--- src/rtl/alu_seq_pkg.sv ---
`default_nettype none
// ============================================================================
// Module   : alu_seq_pkg
// Brief    : Opcodes, FSM state encoding and constants for the ADD/SUB sequencer
// Revision : 1.0  initial release
// ============================================================================
package alu_seq_pkg;

    localparam logic [2:0] OP_NOP  = 3'd0;
    localparam logic [2:0] OP_ADD  = 3'd1;
    localparam logic [2:0] OP_SUB  = 3'd2;
    localparam logic [2:0] OP_LDA  = 3'd3;
    localparam logic [2:0] OP_STA  = 3'd4;
    localparam logic [2:0] OP_MUL  = 3'd5;
    localparam logic [2:0] OP_CLRC = 3'd6;
    localparam logic [2:0] OP_RSVD = 3'd7;

    typedef enum logic [2:0] {
        ST_IDLE = 3'd0,
        ST_READ = 3'd1,
        ST_EXEC = 3'd2,
        ST_MUL  = 3'd3,
        ST_DONE = 3'd4
    } state_t;

    localparam int MUL_ITERS = 8;

endpackage
`default_nettype wire

--- src/rtl/alu_seq_mul_iter.sv ---
`default_nettype none
// ============================================================================
// Module   : alu_seq_mul_iter
// Brief    : Shift-and-add multiply iteration state; the adder lives outside
// Revision : 1.0  initial release
// ============================================================================
module alu_seq_mul_iter
    import alu_seq_pkg::*;
#(
    parameter int DATA_W = 8
) (
    input  logic              clk,
    input  logic              rst,
    input  logic              start,
    input  logic              step,
    input  logic [DATA_W-1:0] mcand_init,
    input  logic [DATA_W-1:0] mplier_init,
    input  logic [DATA_W-1:0] alu_result,
    input  logic              alu_carry,
    output logic [DATA_W-1:0] prod,
    output logic [DATA_W-1:0] mcand,
    output logic              last,
    output logic [DATA_W-1:0] prod_final,
    output logic              ovf_final
);

    localparam int CNT_W = $clog2(MUL_ITERS);

    logic [DATA_W-1:0] r_prod;
    logic [DATA_W-1:0] r_mcand;
    logic [DATA_W-1:0] r_mplier;
    logic [CNT_W-1:0]  r_cnt;
    logic              r_ovf;
    logic              r_mhi;
    logic              w_add;

    assign w_add      = r_mplier[0];
    assign prod       = r_prod;
    assign mcand      = r_mcand;
    assign last       = (r_cnt == CNT_W'(MUL_ITERS - 1));
    // Values this iteration commits; the FSM also captures them on the last step.
    assign prod_final = w_add ? alu_result : r_prod;
    assign ovf_final  = r_ovf | (w_add & (alu_carry | r_mhi));

    always_ff @(posedge clk or posedge rst) begin
        if (rst) begin
            r_prod   <= '0;
            r_mcand  <= '0;
            r_mplier <= '0;
            r_cnt    <= '0;
            r_ovf    <= 1'b0;
            r_mhi    <= 1'b0;
        end else if (start) begin
            r_prod   <= '0;
            r_mcand  <= mcand_init;
            r_mplier <= mplier_init;
            r_cnt    <= '0;
            r_ovf    <= 1'b0;
            r_mhi    <= 1'b0;
        end else if (step) begin
            r_prod   <= prod_final;
            r_ovf    <= ovf_final;
            r_mcand  <= r_mcand << 1;
            r_mhi    <= r_mhi | r_mcand[DATA_W-1];
            r_mplier <= r_mplier >> 1;
            r_cnt    <= r_cnt + 1'b1;
        end
    end

endmodule
`default_nettype wire

--- src/rtl/alu_seq_ctrl.sv ---
`default_nettype none
// ============================================================================
// Module   : alu_seq_ctrl
// Brief    : Multi-cycle sequencer owning acc/carry around an external add/sub unit
// Revision : 1.0  initial release
// ============================================================================
module alu_seq_ctrl
    import alu_seq_pkg::*;
#(
    parameter int DATA_W = 8,
    parameter int RF_AW  = 4
) (
    input  logic              clk,
    input  logic              rst,
    input  logic              cmd_valid,
    output logic              cmd_ready,
    input  logic [2:0]        cmd_op,
    input  logic [RF_AW-1:0]  cmd_addr,
    output logic [RF_AW-1:0]  rf_raddr,
    input  logic [DATA_W-1:0] rf_rdata,
    output logic              rf_we,
    output logic [RF_AW-1:0]  rf_waddr,
    output logic [DATA_W-1:0] rf_wdata,
    output logic              alu_op_select,
    output logic [DATA_W-1:0] alu_operand,
    output logic [DATA_W-1:0] alu_acc_in,
    input  logic [DATA_W-1:0] alu_result,
    input  logic              alu_carry,
    output logic [DATA_W-1:0] acc,
    output logic              carry,
    output logic              busy,
    output logic              done,
    output logic              err
);

    state_t            r_state;
    state_t            w_next;
    logic [2:0]        r_op;
    logic [RF_AW-1:0]  r_addr;
    logic [DATA_W-1:0] r_b;
    logic [DATA_W-1:0] r_acc;
    logic              r_carry;

    logic              w_accept;
    logic              w_mul_start;
    logic              w_mul_step;
    logic              w_mul_last;
    logic [DATA_W-1:0] w_prod;
    logic [DATA_W-1:0] w_mcand;
    logic [DATA_W-1:0] w_prod_final;
    logic              w_ovf_final;

    assign cmd_ready   = (r_state == ST_IDLE) && !rst;
    assign w_accept    = cmd_valid && cmd_ready;
    assign busy        = (r_state != ST_IDLE);
    assign done        = (r_state == ST_DONE);
    assign err         = done && (r_op == OP_RSVD);
    assign rf_raddr    = r_addr;
    assign rf_waddr    = r_addr;
    assign rf_wdata    = r_acc;
    assign rf_we       = (r_state == ST_EXEC) && (r_op == OP_STA) && !rst;
    assign acc         = r_acc;
    assign carry       = r_carry;
    assign w_mul_start = (r_state == ST_EXEC) && (r_op == OP_MUL);
    assign w_mul_step  = (r_state == ST_MUL);

    alu_seq_mul_iter #(
        .DATA_W (DATA_W)
    ) u_mul_iter (
        .clk         (clk),
        .rst         (rst),
        .start       (w_mul_start),
        .step        (w_mul_step),
        .mcand_init  (r_acc),
        .mplier_init (r_b),
        .alu_result  (alu_result),
        .alu_carry   (alu_carry),
        .prod        (w_prod),
        .mcand       (w_mcand),
        .last        (w_mul_last),
        .prod_final  (w_prod_final),
        .ovf_final   (w_ovf_final)
    );

    always_ff @(posedge clk or posedge rst) begin
        if (rst) begin
            r_state <= ST_IDLE;
        end else begin
            r_state <= w_next;
        end
    end

    always_comb begin
        w_next        = r_state;
        alu_op_select = 1'b0;
        alu_operand   = '0;
        alu_acc_in    = r_acc;
        case (r_state)
            ST_IDLE: if (w_accept) w_next = ST_READ;
            ST_READ: w_next = ST_EXEC;
            ST_EXEC: begin
                if ((r_op == OP_ADD) || (r_op == OP_SUB)) begin
                    alu_operand   = r_b;
                    alu_op_select = (r_op == OP_SUB);
                end
                w_next = (r_op == OP_MUL) ? ST_MUL : ST_DONE;
            end
            ST_MUL: begin
                alu_acc_in  = w_prod;
                alu_operand = w_mcand;
                if (w_mul_last) w_next = ST_DONE;
            end
            ST_DONE: w_next = ST_IDLE;
            default: w_next = ST_IDLE;
        endcase
    end

    // Architectural state moves only on the EXEC edge or the final MUL edge.
    always_ff @(posedge clk or posedge rst) begin
        if (rst) begin
            r_op    <= OP_NOP;
            r_addr  <= '0;
            r_b     <= '0;
            r_acc   <= '0;
            r_carry <= 1'b0;
        end else begin
            if (w_accept) begin
                r_op   <= cmd_op;
                r_addr <= cmd_addr;
            end
            if (r_state == ST_READ) begin
                r_b <= rf_rdata;
            end
            if (r_state == ST_EXEC) begin
                case (r_op)
                    OP_ADD, OP_SUB: begin
                        r_acc   <= alu_result;
                        r_carry <= alu_carry;
                    end
                    OP_LDA:  r_acc   <= r_b;
                    OP_CLRC: r_carry <= 1'b0;
                    OP_NOP:  ;
                    default: ;
                endcase
            end
            if ((r_state == ST_MUL) && w_mul_last) begin
                r_acc   <= w_prod_final;
                r_carry <= w_ovf_final;
            end
        end
    end

endmodule
`default_nettype wire

--- config.mk ---
export PLATFORM = ihp-sg13g2
export DESIGN_NAME = alu_seq_ctrl
export DESIGN_NICKNAME = d
export VERILOG_FILES = /design/src/rtl/alu_seq_pkg.sv /design/src/rtl/alu_seq_mul_iter.sv /design/src/rtl/alu_seq_ctrl.sv
export SDC_FILE = /design/constraint.sdc
export NUM_CORES = 1
export LEC_CHECK = 0
export BUFFER_PORTS_ARGS = -buffer_cell sg13g2_buf_2
export CAP_MARGIN = 40
export CORE_ASPECT_RATIO = 0.7
export CORE_MARGIN = 22
export CORE_UTILIZATION = 52
export CTS_CLUSTER_SIZE = 4
export DETAILED_ROUTE_END_ITERATION = 10
export PLACE_DENSITY_LB_ADDON = 0.1
export SLEW_MARGIN = 15
export SYNTH_ARGS = -nofsm -noshare
export SYNTH_HDL_FRONTEND = slang
export SYNTH_SLANG_ARGS = --single-unit
--- constraint.sdc ---
create_clock -name clk -period 2.05 [get_ports clk]
set_input_delay 0.205 -clock clk [delete_from_list [all_inputs] [get_ports clk]]
set_output_delay 0.205 -clock clk [all_outputs]
set_load 0.01 [all_outputs]
==> results of run 1 <==
synthesized netlist by cell type:
master    instances  share of area
nor2b_1           3         0.0051
dfrbpq_1         56           0.51
a22oi_1          16          0.032
a21oi_1           6          0.010
nor4_1            3         0.0061
nand4_1           1         0.0020
and4_1            1         0.0027
nand2b_2          1         0.0027
nand2_1           5         0.0068
nand3_1           3         0.0051
o21ai_1          12          0.020
nor3_1            9          0.015
nor4_2            2         0.0082
mux2_1           69           0.23
xnor2_1           3         0.0082
nor3_2            1         0.0031
and2_1            5         0.0085
or2_1             1         0.0017
nand2_2           1         0.0020
nor2_1           26          0.035
nand3b_1          2         0.0048
or2_2             1         0.0020
nand2b_1          1         0.0017
buf_1            18          0.024
buf_2            12          0.020
inv_1            20          0.020
xor2_1            1         0.0027
metal layers:
layer   track usage  vias up  share of wire
Metal2        0.166      998           0.51
Metal1            -     1164              -
Metal3        0.124       24           0.48
Metal4            0        0         0.0070
Metal5            0        -              0
state kept, by name, indices dropped and copies added (netlist names), 4 cells and up:
name	flops
rf_raddr	4
r_b	8
u_mul_iter.mcand	8
u_mul_iter.prod	8
acc	8
u_mul_iter.r_mplier	8
cell usage in the layout (no fill, tap or decap), drive strengths merged:
| cell | instances |
|---|---|
| buf | 110 |
| mux2 | 69 |
| dfrbpq | 56 |
| nor2 | 26 |
| inv | 20 |
| a22oi | 16 |
| o21ai | 12 |
| nor3 | 10 |
| a21oi | 6 |
| nand2 | 6 |
| and2 | 5 |
| nor4 | 5 |
| nor2b | 3 |
| nand3 | 3 |
| xnor2 | 3 |
| nand3b | 2 |
| nand2b | 2 |
| or2 | 2 |
| and4 | 1 |
| nand4 | 1 |
| xor2 | 1 |
kinds of logic (layout without fill, tap and decap cells):
family	count (synthesis)	in the layout
mux	69	69
xor+xnor	4	4
compound gates	34	34
buf+inv	50	130
flops	56	56
simple gates	66	66
worst paths after layout:
| check | endpoint |
|---|---|
| max in group asynchronous | u_mul_iter.mcand[5] |
| min in group asynchronous | r_state[0] |
| setup reg to reg | u_mul_iter.mcand[7] |
| hold reg to reg | u_mul_iter.r_mhi |
| hold / removal | r_b[3] |
| setup / recovery | alu_acc_in[1] |
per-stage QoR:
| step | util | hold WS (ns) | cells |
|---|---|---|---|
| 2_1_floorplan | - | 0.263 | 279 |
| 3_3_place_gp | 0.594 | 0.280 | 350 |
| 3_5_place_dp | 0.594 | 0.286 | 350 |
| 4_1_cts | 0.607 | 0.142 | 359 |
| 5_1_grt | 0.607 | 0.128 | 359 |
| 6_report | 0.607 | 0.154 | 359 |
power by group through the flow:
stage	registers, mW	logic (mW)	clock network (mW)
after floorplan	2.40	1.06	0
after global placement	2.50	1.48	0
after detailed placement	2.51	1.49	0
after CTS	2.49	1.50	0.392
after global routing	2.54	1.62	0.429
final	2.48	1.47	0.387
critical path: stages (launching register included):
cell	delay, ns
dfrbpq_1	0.24
nand3b_1	0.09
buf_1	0.17
buf_1	0.23
buf_1	0.24
mux2_1	0.21
buf_2	0.09
final cells by class:
cell class / count / area (sq um)
fillers: 537 / 3960
multi-input cells: 173 / 2250
clock buffers: 9 / 131
inverters: 20 / 109
repair buffers: 101 / 869
flip-flops and latches: 56 / 2740
==> results.md, run 1 <==
- DRC violation count after routing: 0
- Cell area power density: 711 nW/um^2
- XOR/XNOR share of the synthesized area: 0.0109
- Synth unique cells: 27
- Antenna violations before repair: 0
- Reg2reg setup slack: around 0.58 ns
- Max Clock Freq: approximately 0.58 GHz
- H-tree depth: 3
- CP endpoint kind: primary output
- Tmin final: approximately 1.7 ns
- Final Setup Violations: 0
- DRT Pass-1 Iters: 4
- Fin crit share: 0.837
- Starting Density: 0.531
- Die Y: 129 um
- Max Cap Violations: 0
- Routed len/inst: between 20 and 30 um
- Clock Latency Late Sink: about 0.24 ns
- Syn_nets: 306
- Number of global-route vias before repair: 2451
- First-pass GRT wire length: around 17000 um
- Final WL: ~11000 um
- Critical path type: reg -> out
- Synth Instances: about 280
- Area share of and/or/nand/nor cells after synthesis: 0.113
- Root Driver: buf_4
- Slew Viols, Final: 0
- Clock share of power: 0.089
- Mapped Area: ~5300 sq um
- Peak supply drop: 6.65 mV
- Die width: 165 um
- Die ar.: around 21000 sq um
- Area grow syn2layout: 14.2%
- Final instance area: approximately 6100 sq um
- Min-delay worst type: in -> reg
- Setup_tns: 0 ns
- Status: finished clean
- Total setup buffers inserted after CTS: 0
- CTS tree: built
- Inserted Diodes: 0
- Hold depth: 2
- Critical Path Start: r_state[1]
- Sequential area share after synthesis: 0.513
- Hold-fix buffers, CTS: 0
- Largest family of logic cells by synthesized area: multiplexers
- Port bufs: 73
- Placed Instance Area: roughly 6000 sq um
- Pins over their fanout limit: 0
- Ratio of cells with drive above 1 in the final layout: 0.251
- CORE AREA: ~10000 sq um
- NetSw: approximately 1.2 mW
- Ys Warns: 1
- Clock buffer depth: 2
- Slew margin rel.: 0.758
- CTS resizes: 0
- Switching part of the total: 0.271
- Post-DP HPWL: about 8400 um
- Startpoint Class: register
- Metal2 wire length: 5440 um
- Vias per inst: 6.09
- Num ports: 74
- Metal3 WL: about 5200 um
- Seq cells post-synth: 56
- Worst EP required: approximately 1.9 ns
- Gr usage total: 0.0713
- Overall power: 4.34 mW
- Tap cell count: 0
- Sequential fraction of design power: 0.572
- Clk sink count: 56
- Transition time of the tightest slew-check pin: approximately 0.61 ns
- CP max FO: 8
- Num rows: 22
- Reg clk slew, reported paths: 0.05 ns
- Largest net degree at the start of global routing: 9
- Routability Congestion: around 0.5
- Via count: 2186
- Drt first-iter violations: 76
- Reg2reg start: r_op[1]
- Overflow left after global routing: 0
- Internal power: approximately 3.2 mW
- Post-synthesis compound-gate area fraction: 0.0631
- Metal4 wire length: ~75 um
- Worst Reg-to-Reg Cells: 6
- Final worst setup slack: around 0.33 ns
- Dpl ws: a little under 0.6 ns
- Post-DRT Antenna Nets: 0
- Final hold vios: 0
- Final net count: roughly 390
- Comb power frac: 0.338
- Mux cell area share after synthesis: 0.234
- Mean post-synth cell area: 19.2 sq um
- Crit path arrival time: 1.51 ns
- Clock skew: just over 0.006 ns
- RSZ-0062 raised after global routing: false
- CTS buffer count: 9
- Leak: between 200 and 300 nW
- Hold Crit Start: rf_rdata[3]
(Power assumes the default switching activity.)
==> run 2: changes to the inputs <==
==> constraint.sdc (replaced) <==
create_clock -name clk -period 1.6 [get_ports clk]
set_input_delay 0.16 -clock clk [delete_from_list [all_inputs] [get_ports clk]]
set_output_delay 0.16 -clock clk [all_outputs]
set_load 0.01 [all_outputs]
==> run 2 against run 1 <==
Non-clock buffer count increased by 10. First-iteration DRC count increased by 59%. Hold slack got worse by 0.045 ns. Clock power increased by 28%. Critical path depth decreased by 2. Combinational power increased by 28%. Critical path type unchanged. Clock skew decreased by 0.0014 ns. Via count about the same. Highest routed layer unchanged. Die area unchanged.
==> results.md, run 2 (synthesized netlist as in run 1, its figures left out) <==
- Status: finished clean
- Peak supply drop: 10.4 mV
- DRT Pass-1 Iters: 4
- Drt first-iter violations: 121
- Largest net degree at the start of global routing: 9
- Num ports: 74
- Sequential fraction of design power: 0.574
- Critical path type: reg -> out
- Filler cell count: 535
- Total setup buffers inserted after CTS: 0
- Max Cap Violations: 0
- Overflow left after global routing: 0
- Cell area power density: 900 nW/um^2
- CP endpoint kind: primary output
- Worst EP required: about 1.4 ns
- H-tree depth: 3
- Routability Congestion: around 0.5
- Die width: around 170 um
- Final Setup Violations: 0
- Vias per inst: between 5 and 6
- CTS buffer count: 9
- Ratio of cells with drive above 1 in the final layout: 0.252
- Post-DP HPWL: between 8000 and 9000 um
- Fin crit share: 0.931
- Num rows: 22
- Crit path arrival time: between 1 and 1.5 ns
- Clock share of power: 0.089
- CTS tree: built
- Slew Viols, Final: 0
- Antenna violations before repair: 0
- Gr usage total: 0.0695
- Clock Latency Late Sink: roughly 0.24 ns
- CP max FO: 8
- RSZ-0062 raised after global routing: false
- CTS resizes: 0
- Routed len/inst: around 29 um
- Slew margin rel.: 0.874
- Setup_tns: 0 ns
- Number of global-route vias before repair: 2355
- Tap cell count: 0
- Final worst setup slack: 0.111 ns
- Clock skew: 0.00470 ns
- NetSw: 1.50 mW
- Post-DRT Antenna Nets: 0
- Most frequent cells in the layout: buf_2, mux2_1, dfrbpq_1, buf_1, nor2_1
- Min-delay worst type: in -> reg
- CORE AREA: 10100 sq um
- Port bufs: 73
- Area grow syn2layout: 15.7%
- Internal power: 4.07 mW
- Starting Density: 0.531
- Final hold vios: 0
- Commonest non-fill, non-tap cell in the layout: buf_2
- Inserted Diodes: 0
- Via count: 2185
- Switching part of the total: 0.269
- Comb power frac: 0.337
- Die Y: between 100 and 150 um
- DRC violation count after routing: 0
- Final WL: roughly 11000 um
- Tmin final: about 1.5 ns
- First-pass GRT wire length: around 16000 um
- Leak: ~280 nW
- Dpl ws: approximately 0.37 ns
- Die ar.: ~21000 sq um
- Clock buffer depth: 2
- Root Driver: buf_4
- Startpoint Class: register
- Reg clk slew, reported paths: about 0.05 ns
- Clk sink count: between 50 and 60
- Transition time of the tightest slew-check pin: 0.315 ns
- Pins over their fanout limit: 0
- Final net count: between 300 and 400
- Hold-fix buffers, CTS: 0
- Max Clock Freq: approximately 0.67 GHz
[run 2: layout make-up]
class / instances / area [sq um] / area share
clock buffer: 9 / 131 / 0.0211
multi-input combinational: 173 / 2250 / 0.364
inverter: 20 / 111 / 0.0179
timing repair buffer: 111 / 945 / 0.153
sequential: 56 / 2740 / 0.444
[run 2: stage by stage]
stage | utilization | power [mW] | area (sq um) | hold slack (ns) | std cells
4_1_cts | 0.614 | 5.61 | 6180 | 0.0997 | 369
6_report | 0.615 | 5.57 | 6180 | 0.109 | 369
3_5_place_dp | 0.601 | 5.13 | 6050 | 0.287 | 360
5_1_grt | 0.615 | 5.87 | 6180 | 0.0838 | 369
3_3_place_gp | 0.601 | 5.10 | 6050 | 0.286 | 360
2_1_floorplan | - | 4.44 | 5350 | 0.263 | 279
[run 2: power by group through the flow]
stage	Sequential, mW	Combinational (mW)	Clock [mW]
after floorplan	3.07	1.36	0
after global placement	3.22	1.88	0
after detailed placement	3.23	1.90	0
after CTS	3.20	1.90	0.503
after global routing	3.26	2.06	0.551
final	3.20	1.88	0.494
[run 2: critical path: stages (launching register included)]
cell and delay, ns:
dfrbpq_1 0.26, nand3b_1 0.32, buf_1 0.25, mux2_1 0.18, buf_2 0.09
[run 2: metal layers]
metal   wire [um]  vias to the layer above  GRT usage
Metal5          0                        -          0
Metal4        109                        0          0
Metal3       4990                       22      0.116
Metal2       5490                      983      0.169
Metal1          -                     1180          -
[run 2: worst paths after layout]
path / startpoint / to / slack, ns / depth (start not counted)
setup / recovery: r_state[1] / alu_acc_in[6] / 0.11 / 4
hold / removal: cmd_op[0] / r_op[0] / 0.11 / 2
setup reg to reg: r_state[1] / acc[5] / 0.35 / 4
hold reg to reg: u_mul_iter.r_mhi / u_mul_iter.r_mhi / 0.30 / 2
max in group asynchronous: rst / u_mul_iter.prod[7] / 0.88 / 4
min in group asynchronous: rst / r_op[2] / 0.21 / 2
